<file path="src/rtl/csa_pipe_adder.sv">
// Pipelined carry-select adder/subtractor.
// The operands are split into BLOCK-bit slices and one slice is resolved per
// pipeline stage. Within a stage, both candidate block sums (carry-in 0 and
// carry-in 1) ripple in parallel, and the carry from the previous stage picks
// one of them. The operand bits not yet added travel down the pipeline with
// their beat. A global stall (advance) freezes every stage at once, so bubbles
// are preserved and nothing is lost or duplicated under backpressure.
module csa_pipe_adder #(
    parameter int WIDTH = 16,
    parameter int BLOCK = 4
) (
    input  logic             clk,
    input  logic             rst,
    input  logic             in_valid,
    output logic             in_ready,
    input  logic [WIDTH-1:0] a,
    input  logic [WIDTH-1:0] b,
    input  logic             cin,
    input  logic             sub,
    output logic             out_valid,
    input  logic             out_ready,
    output logic [WIDTH-1:0] s,
    output logic             cout,
    output logic             ovf
);

    localparam int NSTG = WIDTH / BLOCK;

    logic             advance;
    logic [WIDTH-1:0] bbIn;
    logic             c0;

    // Ripple-carry sum of one block; result is {carry_out, sum}.
    function automatic logic [BLOCK:0] blockAdd(
        input logic [BLOCK-1:0] x,
        input logic [BLOCK-1:0] y,
        input logic             c
    );
        logic [BLOCK:0] r;
        logic           carry;
        r     = '0;
        carry = c;
        for (int i = 0; i < BLOCK; i++) begin
            r[i]  = x[i] ^ y[i] ^ carry;
            carry = (x[i] & y[i]) | (carry & (x[i] ^ y[i]));
        end
        r[BLOCK] = carry;
        return r;
    endfunction

    // The pipeline moves only when the output slot is empty or being drained;
    // in_ready depends on output-side state alone, never on in_valid.
    assign advance  = ~out_valid | out_ready;
    assign in_ready = advance;

    // Subtraction is A + ~B + 1; the external carry-in is ignored then.
    assign bbIn = sub ? ~b : b;
    assign c0   = sub | cin;

    for (genvar k = 0; k < NSTG; k++) begin : gStage
        localparam int LOW = k * BLOCK;
        localparam int REM = WIDTH - (k + 1) * BLOCK;

        logic [BLOCK-1:0]     xBlk;
        logic [BLOCK-1:0]     yBlk;
        logic                 carryIn;
        logic                 validIn;
        logic [BLOCK:0]       cand0;
        logic [BLOCK:0]       cand1;
        logic [BLOCK:0]       selSum;
        logic [LOW+BLOCK-1:0] sum_d;
        logic [LOW+BLOCK-1:0] sum_q;
        logic                 carry_q;
        logic                 valid_q;

        if (k == 0) begin : gFirst
            assign xBlk    = a[BLOCK-1:0];
            assign yBlk    = bbIn[BLOCK-1:0];
            assign carryIn = c0;
            assign validIn = in_valid;
            assign sum_d   = selSum[BLOCK-1:0];
        end else begin : gNext
            assign xBlk    = gStage[k-1].gRem.aRem_q[BLOCK-1:0];
            assign yBlk    = gStage[k-1].gRem.bRem_q[BLOCK-1:0];
            assign carryIn = gStage[k-1].carry_q;
            assign validIn = gStage[k-1].valid_q;
            assign sum_d   = {selSum[BLOCK-1:0], gStage[k-1].sum_q};
        end

        assign cand0  = blockAdd(xBlk, yBlk, 1'b0);
        assign cand1  = blockAdd(xBlk, yBlk, 1'b1);
        assign selSum = carryIn ? cand1 : cand0;

        // Register the assembled low sum bits, block carry and beat valid.
        always_ff @(posedge clk) begin
            if (rst) begin
                sum_q   <= '0;
                carry_q <= 1'b0;
                valid_q <= 1'b0;
            end else if (advance) begin
                sum_q   <= sum_d;
                carry_q <= selSum[BLOCK];
                valid_q <= validIn;
            end
        end

        if (REM > 0) begin : gRem
            logic [REM-1:0] aRem_d;
            logic [REM-1:0] bRem_d;
            logic [REM-1:0] aRem_q;
            logic [REM-1:0] bRem_q;

            if (k == 0) begin : gSrcIn
                assign aRem_d = a[WIDTH-1:BLOCK];
                assign bRem_d = bbIn[WIDTH-1:BLOCK];
            end else begin : gSrcPrev
                assign aRem_d = gStage[k-1].gRem.aRem_q[REM+BLOCK-1:BLOCK];
                assign bRem_d = gStage[k-1].gRem.bRem_q[REM+BLOCK-1:BLOCK];
            end

            // Carry the not-yet-added operand bits along with their beat.
            always_ff @(posedge clk) begin
                if (rst) begin
                    aRem_q <= '0;
                    bRem_q <= '0;
                end else if (advance) begin
                    aRem_q <= aRem_d;
                    bRem_q <= bRem_d;
                end
            end
        end

        if (k == NSTG - 1) begin : gLast
            logic ovf_d;
            logic ovf_q;

            assign ovf_d = (xBlk[BLOCK-1] == yBlk[BLOCK-1]) &
                           (selSum[BLOCK-1] != xBlk[BLOCK-1]);

            // Signed overflow is decided here, where the operand sign bits arrive.
            always_ff @(posedge clk) begin
                if (rst) begin
                    ovf_q <= 1'b0;
                end else if (advance) begin
                    ovf_q <= ovf_d;
                end
            end
        end
    end

    assign out_valid = gStage[NSTG-1].valid_q;
    assign s         = gStage[NSTG-1].sum_q;
    assign cout      = gStage[NSTG-1].carry_q;
    assign ovf       = gStage[NSTG-1].gLast.ovf_q;

endmodule

</file>
<file path="config.mk">
export PLATFORM = ihp-sg13g2
export DESIGN_NAME = csa_pipe_adder
export DESIGN_NICKNAME = d
export VERILOG_FILES = /design/src/rtl/csa_pipe_adder.sv
export SDC_FILE = /design/constraint.sdc
export NUM_CORES = 1
export LEC_CHECK = 0
export BUFFER_PORTS_ARGS = -buffer_cell sg13g2_buf_4
export CORE_MARGIN = 20
export CORE_UTILIZATION = 35
export DETAILED_ROUTE_END_ITERATION = 16
export PLACE_DENSITY = 0.67
export SLEW_MARGIN = 20
export SYNTH_ARGS = -nofsm -noshare
export SYNTH_HDL_FRONTEND = slang
export SYNTH_SLANG_ARGS = --single-unit
</file>
<file path="constraint.sdc">
create_clock -name clk -period 0.9 [get_ports clk]
set_input_delay 0.18 -clock clk [delete_from_list [all_inputs] [get_ports clk]]
set_output_delay 0.18 -clock clk [all_outputs]
set_load 0.02 [all_outputs]
</file>
Yosys cells after proc, flatten, opt, wreduce, memory -nomap -nowiden
Cells that the tools add are included.
{"block": "totals", "register_bits": 97, "wordCells": 143}
{"block": "classes", "eq_ne": 2, "muxes": 5, "n_bitwise": 117}
{"op": "$and 1x1->1", "n": 41}
{"op": "$xor 1x1->1", "n": 40}
{"op": "$or 1x1->1", "n": 30}
{"op": "$mux 5", "n": 4}
{"op": "$mux 16", "n": 1}
{"op": "$not 16->16", "n": 1}
{"op": "$not 1->1", "n": 5}
{"op": "$eq 1x1->1", "n": 1}
{"op": "$ne 1x1->1", "n": 1}

Logic depth before layout (Yosys ltp)
Gate-level depths: netlist of the first run.
{"block": "depth", "depth_word": 11, "mapped_depth": 8, "ltp_nobuf": 6}

Worst setup path after synthesis of the first run
OpenSTA, ideal clock, no wires.
{"block": "synth_timing", "kind": "input to register", "start": "input port b[0]", "end": "register gStage[0].sum_q[3]", "setup_ns": 0.123, "arrival_ns": 0.806, "path_slack_ns": -0.029, "cell_stages": 7, "path_buffers": 1, "cell_sequence": "buf_8 nor2b_2 o21ai_1 nand2_2 a22oi_1 xnor2_1 a21oi_1"}
{"block": "synth_between", "elab_chain_cells": 10}
{"element": "start, declared", "line": "17", "text": "input logic [WIDTH-1:0] b,"}
{"element": "$not 16->16", "line": "57", "text": "assign bbIn = sub ? ~b : b;"}
{"element": "$mux 16 *", "line": "57"}
{"element": "$and 1x1->1 / $xor 1x1->1 (equally long branches)", "line": "45", "text": "carry = (x[i] & y[i]) | (carry & (x[i] ^ y[i]));"}
{"element": "$or 1x1->1", "line": "45"}
{"element": "$and 1x1->1", "line": "45"}
{"element": "$or 1x1->1", "line": "45"}
{"element": "$and 1x1->1", "line": "45"}
{"element": "$or 1x1->1", "line": "45"}
{"element": "$xor 1x1->1", "line": "44", "text": "r[i] = x[i] ^ y[i] ^ carry;"}
{"element": "$mux 5 *", "line": "92", "text": "assign selSum = carryIn ? cand1 : cand0;"}
{"element": "end signal, assigned", "line": "101", "text": "sum_q <= sum_d;"}
{"element": "end, declared", "line": "72", "text": "logic [LOW+BLOCK-1:0] sum_q;"}
Every way passes the cells marked *; elsewhere a longest branch is shown, timed or not.
A chain may end at the register's enable or synchronous reset.

Worst setup path in the final report of the first run
{"block": "layout_timing", "start": "register gStage[3].valid_q, in the netlist out_valid", "end": "output port in_ready"}
{"block": "layout_between", "elab_chain_cells": 2}
{"element": "start, declared", "line": "74", "text": "logic valid_q;"}
{"element": "start signal, assigned", "line": "103", "text": "valid_q <= validIn;"}
{"element": "$not 1->1", "line": "53", "text": "assign advance = ~out_valid | out_ready;"}
{"element": "$or 1x1->1", "line": "53"}
{"element": "end, declared", "line": "15", "text": "output logic in_ready,"}
No other way between the ends.

==> flow_metrics.env, run 1 <==
export IMPL_route_detailed_wl_per_inst_microns=19.4
export IMPL_worst_path_cell_with_the_longest_stage_delay="sg13g2_dfrbpq_2"
export IMPL_routed_wirelength_microns=15600
export IMPL_vias_after_detailed_routing=4074
export IMPL_maxSlewViolCount=0
export IMPL_layout_min_cycle_time_ns=1.06
export IMPL_cts_buffers_inserted=17
export IMPL_path_depth=5
export IMPL_worstPathArrival_ns=0.88
export IMPL_dieWidth_microns=199
export IMPL_combined_global_route_utilization_of_all_metal_layers_pct=5.46
export IMPL_worstSetupEndpointType="output pin"
export IMPL_die_height_microns=199
export IMPL_num_nets_final=828
export IMPL_drv_fanout=1
export IMPL_h_tree_level_count=4
export IMPL_finalWorstSetupSlack_ns=-0.158
export IMPL_ys_warnings_count=1
export IMPL_place_port_buffers=57
export IMPL_cts_buffer_depth=2
export IMPL_violated_checks="fanout limit, setup timing"
export IMPL_ys_seq_elements=97
export IMPL_p_total_w=0.0111
export IMPL_timing_worst_setup_path_type="flip-flop to output pin"
export IMPL_min_delay_path_class="input port to flip-flop"
export IMPL_path_cells="nor2b_2 -> inv_2 -> buf_8 -> buf_16 -> buf_16"
export IMPL_rsz_0062_raised_after_global_routing="yes"
export IMPL_synth_top_area_share_pct=53.8
export IMPL_grt_first_pass_wirelength_microns=25400
export IMPL_worst_path_largest_cell_delay_ns=0.18
export IMPL_maximum_number_of_pins_on_one_net_before_global_route_repair=17
export IMPL_avgSynthCellArea_sq_um=16.3
export IMPL_grt_overflow_total=0
export IMPL_areaGrowthSynthToFinish_pct=39.6
export IMPL_number_of_top_level_pins=58
export IMPL_tapCellCount=0
export IMPL_power_per_cell_area_nw_per_um2=897
export IMPL_finalSetupViolations=94
export IMPL_finClkSkew_ns=0.00638
export IMPL_worst_r2r_path_depth=9
export IMPL_post_synth_top_area_cell="sg13g2_dfrbpq_1"
export IMPL_critical_path_startpoint_type="flip-flop"
export IMPL_grt_pass1_vias=4256
export IMPL_achievable_frequency_mhz=945
export IMPL_tritoncts_clock_tree="built"
export IMPL_final_fill_count=1410
export IMPL_initial_core_utilization_pct=36.0
export IMPL_fin_crit_sh_pct=118
export IMPL_max_cap_violations=0
export IMPL_synth_seq_area_share_pct=53.8
export IMPL_synth_cell_type_count=30
export IMPL_drt_first_pass_iters=4
export IMPL_cp_max_fo=2
export IMPL_routed_wl_metal3_microns=6850
export IMPL_multiInputGateArea_sq_um=3800
export IMPL_first_iter_violations=155
export IMPL_antenna_found_initial=0
export IMPL_clock_sinks=97
export IMPL_antenna_left=0
export IMPL_gp_routability_congestion=0.510
export IMPL_timing_max_slew_rel_slack_pct=90.1
export IMPL_wl_metal4_microns=121
export IMPL_post_route_cells_drive_above_1_share_pct=22.3
export IMPL_status="finished, violations left"
export IMPL_num_antenna_cells=0
export IMPL_path_buf_inv=4
export IMPL_post_synth_main_area_contributors="sg13g2_dfrbpq_1, sg13g2_nand2_1, sg13g2_a21oi_1"
export IMPL_cts_root_buffer="sg13g2_buf_8"
export IMPL_remaining_drc_errors=0
export IMPL_avgViaCountPerCell=5.07
export IMPL_rows=41
export IMPL_mappedNetlistArea_sq_um=8840
export IMPL_worst_setup_hold_path_clk_slew_ns=0.03
export IMPL_leakage_nw=847
export IMPL_timing_hold_worst_path_depth=3
export IMPL_synth_cells=543
export IMPL_critical_path_required_ns=0.72
export IMPL_critPathTopFamily="buffers and inverters"
export IMPL_post_dp_hpwl_microns=12100
export IMPL_floorplan_die_area_sq_um=39600
export IMPL_regArea_sq_um=4770
export IMPL_vdd_drop_max_v=0.0219
export IMPL_critPathMostFrequentCell="sg13g2_buf_16"
export IMPL_route_layer_metal2_wl_microns=8630
export IMPL_clk_latency_ns=0.30
export IMPL_timing_hold_violations_final=0
export IMPL_hold_bufs_inserted_after_cts=0
export IMPL_coreArea_sq_um=24500
export IMPL_setup_tns_final_ns=-6.88
export IMPL_slew_of_the_pin_with_the_lowest_slew_margin_ns=0.249
routing by layer:
metal	share of wire (%)	track usage (%)
Metal2	55	13.4
Metal4	0.78	0
Metal5	0	0
Metal3	44	8.91
cell usage in the layout, fill, tap and decap left out, drive strengths merged, types with 18 or more instances in the layout:
master / n
inv: 21
dfrbpq: 97
nor2: 54
xnor2: 24
nand2: 145
nor3: 26
a21oi: 84
xor2: 18
tiehi: 97
o21ai: 21
buf: 187
per-stage QoR:
step                util (%)  worst slack [ns]  area [sq um]  instances  hold WS (ns)
global route            50.3            -0.218         12300        803        0.0295
global placement        44.4            -0.124         10900        758         0.281
detailed placement      44.5            -0.270         10900        760         0.283
CTS                     48.6            -0.166         11900        797        0.0423
finish                  50.3            -0.158         12300        803        0.0557
floorplan                  -          -0.00714          9570        639         0.270
cells in the mapped netlist (all sizes together):
master and number:
or3 2, a22oi 3, mux2 1, nor2b 4, xor2 18, tiehi 1
and2 4, o21ai 21, xnor2 24, or2 2, nand3 4, nand3b 1
a21oi 84, dfrbpq 97, and3 1, nand2b 3, nor3 26, buf 38
nor2 54, inv 6, a221oi 4, nand2 145
worst reg2reg max path: stages (launching register included):
cell and delay, ns:
sg13g2_dfrbpq_2 0.18, sg13g2_nor2b_2 0.12, sg13g2_inv_2 0.05, sg13g2_buf_1 0.08, sg13g2_buf_8 0.08, sg13g2_buf_8 0.09, sg13g2_buf_16 0.09, sg13g2_buf_8 0.08
sg13g2_o21ai_1 0.08, sg13g2_a21oi_1 0.05
timing repair:
action / in CTS / in global routing
gates resized for setup: 25 / 59
setup buffers: 5 / 6
pin swaps: 3 / 10
gates cloned: 0 / 0
endpoints found under the setup margin: 94 / 97
cells by family after synthesis:
kind of cell,share of synthesized area (%)
buffers and inverters,5.30
flip-flops,53.8
multiplexers,0.226
XOR/XNOR,6.90
AND/OR/NAND/NOR,21.6
other,0.0821
AO/OA/AOI/OAI,12.1
flip-flops by register name (all words and copies together), names as in the netlist:
| name | cells |
|---|---|
| ovf | 1 |
| gStage.valid_q | 3 |
| cout | 1 |
| gStage.gRem.bRem_q | 24 |
| out_valid | 1 |
| gStage.gRem.aRem_q | 24 |
| gStage.sum_q | 24 |
| gStage.carry_q | 3 |
| s | 16 |
final timing paths:
check,from,end,slack [ns]
max,out_valid$_SDFFE_PP0P_,in_ready,-0.16
min,a[9],gStage[0].gRem.aRem_q[5]$_SDFFE_PP0P_,0.06
max reg2reg,out_valid$_SDFFE_PP0P_,gStage[1].carry_q$_SDFFE_PP0P_,-0.12
min reg2reg,gStage[2].sum_q[0]$_SDFFE_PP0P_,gStage[2].sum_q[0]$_SDFFE_PP0P_,0.29
report_power, final:
| group | internal, W | switching, W | total [W] |
|---|---|---|---|
| sequential | 0.00614 | 0.000100 | 0.00624 |
| clock | 0.00271 | 0.00130 | 0.00401 |
| combinational | 0.000403 | 0.000409 | 0.000813 |
| total | 0.00926 | 0.00181 | 0.0111 |
final cells by class:
type / count / area share [%]
Multi-Input combinational cell: 401 / 30.8
Sequential cell: 97 / 38.6
Timing Repair Buffer: 170 / 17.9
Tie cell: 97 / 5.70
Clock buffer: 17 / 6.07
Clock inverter: 15 / 0.662
Inverter: 6 / 0.294
No activity file was read; power rests on OpenSTA's default activity.
==> inputs of run 2 (changes only) <==
Settings changed: SKIP_LAST_GASP set to 1.
==> flow_metrics.env, run 2 (synthesis results as in run 1) <==
export IMPL_finalSetupViolations=95
export IMPL_drt_first_pass_iters=4
export IMPL_switching_share_pct=16.3
export IMPL_post_dp_hpwl_microns=12100
export IMPL_post_route_cells_drive_above_1_share_pct=20.8
export IMPL_h_tree_level_count=4
export IMPL_finalWorstSetupSlack_ns=-0.163
export IMPL_rsz_0062_raised_after_global_routing="yes"
export IMPL_clock_sinks=97
export IMPL_net_switching_power_w=0.00181
export IMPL_grt_pass1_vias=4256
export IMPL_timing_hold_violations_final=0
export IMPL_die_height_microns=199
export IMPL_num_nets_final=828
export IMPL_slew_of_the_pin_with_the_lowest_slew_margin_ns=0.249
export IMPL_power_per_cell_area_nw_per_um2=901
export IMPL_routed_wl_metal3_microns=6880
export IMPL_achievable_frequency_mhz=940
export IMPL_wl_metal4_microns=101
export IMPL_vias_after_detailed_routing=4088
export IMPL_areaGrowthSynthToFinish_pct=38.9
export IMPL_worstSetupEndpointType="output pin"
export IMPL_dieWidth_microns=199
export IMPL_floorplan_die_area_sq_um=39600
export IMPL_tapCellCount=0
export IMPL_drv_fanout=1
export IMPL_combined_global_route_utilization_of_all_metal_layers_pct=5.46
export IMPL_grt_overflow_total=0
export IMPL_num_antenna_cells=0
export IMPL_cp_max_fo=2
export IMPL_grt_first_pass_wirelength_microns=25400
export IMPL_leakage_nw=851
export IMPL_timing_worst_setup_path_type="flip-flop to output pin"
export IMPL_cts_buffers_inserted=17
export IMPL_remaining_drc_errors=0
export IMPL_antenna_left=0
export IMPL_gp_routability_congestion=0.510
export IMPL_worst_setup_hold_path_clk_slew_ns=0.03
export IMPL_cts_root_buffer="sg13g2_buf_8"
export IMPL_place_port_buffers=57
export IMPL_placed_cell_area_sq_um=10900
export IMPL_route_detailed_wl_per_inst_microns=19.4
export IMPL_initial_core_utilization_pct=36.0
export IMPL_maximum_number_of_pins_on_one_net_before_global_route_repair=17
export IMPL_vdd_drop_max_v=0.0219
export IMPL_antenna_found_initial=0
export IMPL_internal_power_w=0.00925
export IMPL_fin_crit_sh_pct=118
export IMPL_first_iter_violations=147
export IMPL_route_layer_metal2_wl_microns=8620
export IMPL_power_frac_clock_pct=36.3
export IMPL_final_cell_mix="sg13g2_nand2_1, sg13g2_tiehi, sg13g2_dfrbpq_1"
export IMPL_layout_min_cycle_time_ns=1.06
export IMPL_worstPathArrival_ns=0.88
export IMPL_maxSlewViolCount=0
export IMPL_critical_path_startpoint_type="flip-flop"
export IMPL_clk_latency_ns=0.30
export IMPL_min_delay_path_class="input port to flip-flop"
export IMPL_violated_checks="fanout limit, setup timing"
export IMPL_critical_path_required_ns=0.72
export IMPL_comb_power_share_pct=7.3
export IMPL_finClkSkew_ns=0.00675
export IMPL_number_of_top_level_pins=58
export IMPL_largest_registers="gStage.gRem.aRem_q x24, gStage.gRem.bRem_q x24, gStage.sum_q x24"
export IMPL_cell_area_after_layout_sq_um=12300
export IMPL_rows=41
export IMPL_cts_buffer_depth=2
export IMPL_tritoncts_clock_tree="built"
export IMPL_power_share_sequential_pct=56.4
export IMPL_dr_max_layer_used="Metal4"
export IMPL_hold_slack_ns=0.0563
export IMPL_commonest_non_fill_non_tap_cell_in_the_layout="sg13g2_nand2_1"
export IMPL_timing_max_slew_rel_slack_pct=90.1
export IMPL_coreArea_sq_um=24500
export IMPL_max_cap_violations=0
export IMPL_routed_wirelength_microns=15600
export IMPL_status="finished, violations left"
export IMPL_avgViaCountPerCell=5.09
## run 2: cell types whose count changed in the layout (fill, tap and decap cells not counted), moves of 3 or more
cell | before | now
sg13g2_a21oi_1 | 67 | 74
sg13g2_a21oi_2 | 17 | 10
sg13g2_nor2_1 | 39 | 42
sg13g2_nor2_2 | 15 | 12
## run 2: worst paths after layout
check        slack (ns)                            start                               endpoint  cells past startpoint
max               -0.16           out_valid$_SDFFE_PP0P_                               in_ready                      5
max reg2reg       -0.13           out_valid$_SDFFE_PP0P_  gStage[1].gRem.bRem_q[3]$_SDFFE_PP0P_                      7
min                0.06                             a[9]  gStage[0].gRem.aRem_q[5]$_SDFFE_PP0P_                      3
min reg2reg        0.29  gStage[2].sum_q[0]$_SDFFE_PP0P_        gStage[2].sum_q[0]$_SDFFE_PP0P_                      2
## run 2: per-layer routing
layer   global-route usage (%)  vias up
Metal2                    13.4     1783
Metal5                       0        -
Metal3                    8.91       26
Metal4                       0        0
Metal1                       -     2279
## run 2: final cells by class
type / instances / area [sq um]
Clock inverter: 15 / 81.6
Tie cell: 97 / 704
Clock buffer: 17 / 749
Sequential cell: 97 / 4770
Inverter: 6 / 36.3
Fill cell: 1407 / 12300
Multi-Input combinational cell: 401 / 3740
Timing Repair Buffer: 170 / 2200
## run 2: what timing repair did
action                                  in CTS  in global routing
hold buffers                                 0                  0
endpoints found under the setup margin      94                 97
gates resized for setup                     24                 47
pin swaps                                    3                 12
setup buffers                                5                  6
## run 2: worst max-delay path, stage by stage (launching register included)
cell	delay, ns
sg13g2_dfrbpq_2	0.18
sg13g2_nor2b_2	0.12
sg13g2_inv_2	0.06
sg13g2_buf_8	0.08
sg13g2_buf_16	0.07
sg13g2_buf_16	0.07
## run 2: through the flow
step	instances	worst slack (ns)	util [%]	power (W)	setup TNS (ns)
3_5_place_dp	760	-0.270	44.5	0.00703	-9.79
4_1_cts	797	-0.166	48.6	0.0111	-4.78
6_report	803	-0.163	50.0	0.0111	-7.72
3_3_place_gp	758	-0.124	44.4	0.00701	-7.05
5_1_grt	803	-0.218	50.0	0.0114	-13.51
2_1_floorplan	639	-0.00714	-	0.00673	-0.00714
## run 2: power by group through the flow
stage	registers, W	logic, W	clock network [W]
global placement	0.00628	0.000731	0
finish	0.00624	0.000803	0.00401
CTS	0.00624	0.000769	0.00408
global route	0.00626	0.000900	0.00423
floorplan	0.00628	0.000452	0
detailed placement	0.00628	0.000748	0
==> inputs of run 3 (changes only) <==
Settings changed: CORE_MARGIN 20 to 30.
==> flow_metrics.env, run 3 (synthesis results as in run 1) <==
export IMPL_status="finished, violations left"
export IMPL_violated_checks="fanout limit, setup timing"
export IMPL_tritoncts_clock_tree="built"
export IMPL_timing_max_slew_rel_slack_pct=90.7
export IMPL_wl_metal4_microns=202
export IMPL_finClkSkew_ns=0.00514
export IMPL_rsz_0062_raised_after_global_routing="yes"
export IMPL_reg2reg_slack_ns=-0.13
export IMPL_route_layer_metal2_wl_microns=8950
export IMPL_hold_bufs_inserted_after_cts=0
export IMPL_fin_crit_sh_pct=118
export IMPL_global_route_usage_metal4_pct=0
export IMPL_routed_wirelength_microns=16100
export IMPL_critical_path_required_ns=0.72
export IMPL_max_cap_violations=0
export IMPL_setup_tns_final_ns=-5.60
export IMPL_power_frac_clock_pct=36.4
export IMPL_metal2_track_demand_over_resource_in_global_routing_pct=12.0
export IMPL_drv_fanout=1
export IMPL_grt_overflow_total=0
export IMPL_avgViaCountPerCell=5.04
export IMPL_areaGrowthSynthToFinish_pct=35.0
export IMPL_net_switching_power_w=0.00179
export IMPL_floorplan_die_area_sq_um=47900
export IMPL_timing_worst_setup_path_type="flip-flop to output pin"
export IMPL_number_of_non_filler_instances_in_the_completed_layout=796
export IMPL_critical_path_startpoint_type="flip-flop"
export IMPL_achievable_frequency_mhz=944
export IMPL_timing_hold_violations_final=0
export IMPL_post_dp_hpwl_microns=12800
export IMPL_post_route_cells_drive_above_1_share_pct=17.8
export IMPL_worstSetupEndpointType="output pin"
export IMPL_worst_setup_hold_path_clk_slew_ns=0.03
export IMPL_vdd_drop_max_v=0.0184
export IMPL_coreArea_sq_um=24500
export IMPL_remaining_drc_errors=0
export IMPL_final_cell_mix="sg13g2_nand2_1, sg13g2_tiehi, sg13g2_dfrbpq_1"
export IMPL_num_nets_final=821
export IMPL_antenna_left=0
export IMPL_cts_buffer_depth=2
export IMPL_internal_power_w=0.00923
export IMPL_grt_first_pass_wirelength_microns=26400
export IMPL_dieWidth_microns=219
export IMPL_drt_first_pass_iters=4
export IMPL_worstPathArrival_ns=0.88
export IMPL_initial_core_utilization_pct=36.0
export IMPL_die_height_microns=219
export IMPL_hold_slack_ns=0.0525
export IMPL_leakage_nw=864
export IMPL_route_detailed_wl_per_inst_microns=20.3
export IMPL_switching_share_pct=16.3
export IMPL_maxSlewViolCount=0
export IMPL_num_antenna_cells=0
export IMPL_place_port_buffers=57
export IMPL_placed_cells_incl_taps=758
export IMPL_tapCellCount=0
export IMPL_routed_wl_metal3_microns=6990
export IMPL_layout_min_cycle_time_ns=1.06
export IMPL_vias_after_detailed_routing=4008
export IMPL_power_share_sequential_pct=56.6
export IMPL_slew_of_the_pin_with_the_lowest_slew_margin_ns=0.233
export IMPL_grt_pass1_vias=4315
export IMPL_final_fill_count=1437
export IMPL_comb_power_share_pct=7.0
export IMPL_grt_util_metal3_pct=7.30
export IMPL_cp_max_fo=2
export IMPL_commonest_non_fill_non_tap_cell_in_the_layout="sg13g2_nand2_1"
export IMPL_combined_global_route_utilization_of_all_metal_layers_pct=4.70
export IMPL_clock_sinks=97
export IMPL_largest_registers="gStage.gRem.aRem_q x24, gStage.gRem.bRem_q x24, gStage.sum_q x24"
export IMPL_cts_root_buffer="sg13g2_buf_8"
export IMPL_rows=41
export IMPL_power_per_cell_area_nw_per_um2=924
export IMPL_gp_routability_congestion=0.506
export IMPL_finalWorstSetupSlack_ns=-0.160
export IMPL_clk_latency_ns=0.30
export IMPL_min_delay_path_class="input port to flip-flop"
export IMPL_maximum_number_of_pins_on_one_net_before_global_route_repair=17
export IMPL_h_tree_level_count=4
export IMPL_antenna_found_initial=0
export IMPL_globalRoute_busiestLayer="Metal2"
export IMPL_finalSetupViolations=93
export IMPL_cts_buffers_inserted=17
export IMPL_number_of_top_level_pins=58
export IMPL_first_iter_violations=214
-- run 3: changes by cell type in the layout (fill, tap and decap cells not counted), moves of 5 or more --
cell and delta:
sg13g2_nor2_1 +9, sg13g2_nor2_2 -9, sg13g2_a21oi_1 +5, sg13g2_a21oi_2 -5, sg13g2_buf_2 +5
-- run 3: final cells by class --
type	count	area (sq um)	share of cell area, %
Sequential cell	97	4760	39.9
Clock inverter	15	81.6	0.685
Clock buffer	17	749	6.28
Tie cell	97	704	5.90
Multi-Input combinational cell	401	3650	30.6
Timing Repair Buffer	163	1940	16.3
Inverter	6	39.9	0.335
-- run 3: repair_timing --
item / in CTS / in global routing
cloned: 0 / 0
setup buffers: 3 / 3
resized for setup: 20 / 9
pin swaps: 3 / 3
endpoints found under the setup margin: 98 / 98
-- run 3: power groups by stage --
| stage | logic, W | registers (W) | clock network, W |
|---|---|---|---|
| 2_1_floorplan | 0.000452 | 0.00628 | 0 |
| 3_3_place_gp | 0.000738 | 0.00628 | 0 |
| 3_5_place_dp | 0.000754 | 0.00628 | 0 |
| 4_1_cts | 0.000769 | 0.00623 | 0.00411 |
| 5_1_grt | 0.000870 | 0.00625 | 0.00427 |
| 6_report | 0.000775 | 0.00623 | 0.00401 |
-- run 3: stage by stage --
step	util, %	cell area (sq um)	power, W	setup WS [ns]
after CTS	48.3	11900	0.0111	-0.189
final	48.6	11900	0.0110	-0.160
after detailed placement	44.5	10900	0.00704	-0.190
after floorplan	-	9570	0.00673	-0.00714
after global routing	48.6	11900	0.0114	-0.233
after global placement	44.5	10900	0.00701	-0.135
-- run 3: worst max-delay path, stage by stage, from the launching register on --
cell and delay (ns):
sg13g2_dfrbpq_2 0.18, sg13g2_nor2b_2 0.14, sg13g2_inv_4 0.04, sg13g2_buf_8 0.08, sg13g2_buf_8 0.07, sg13g2_buf_8 0.07
-- run 3: worst paths after layout --
kind | from | end | depth (start not counted)
setup / recovery | out_valid$_SDFFE_PP0P_ | in_ready | 5
hold / removal | a[11] | gStage[0].gRem.aRem_q[7]$_SDFFE_PP0P_ | 3
setup reg to reg | out_valid$_SDFFE_PP0P_ | gStage[1].gRem.bRem_q[5]$_SDFFE_PP0P_ | 7
hold reg to reg | gStage[1].sum_q[4]$_SDFFE_PP0P_ | gStage[1].sum_q[4]$_SDFFE_PP0P_ | 2
-- run 3: routing by layer --
metal	vias to the layer above	part of all wire [%]
Metal1	2250	-
Metal2	1726	55
Metal3	32	43
Metal4	0	1.3
Metal5	-	0
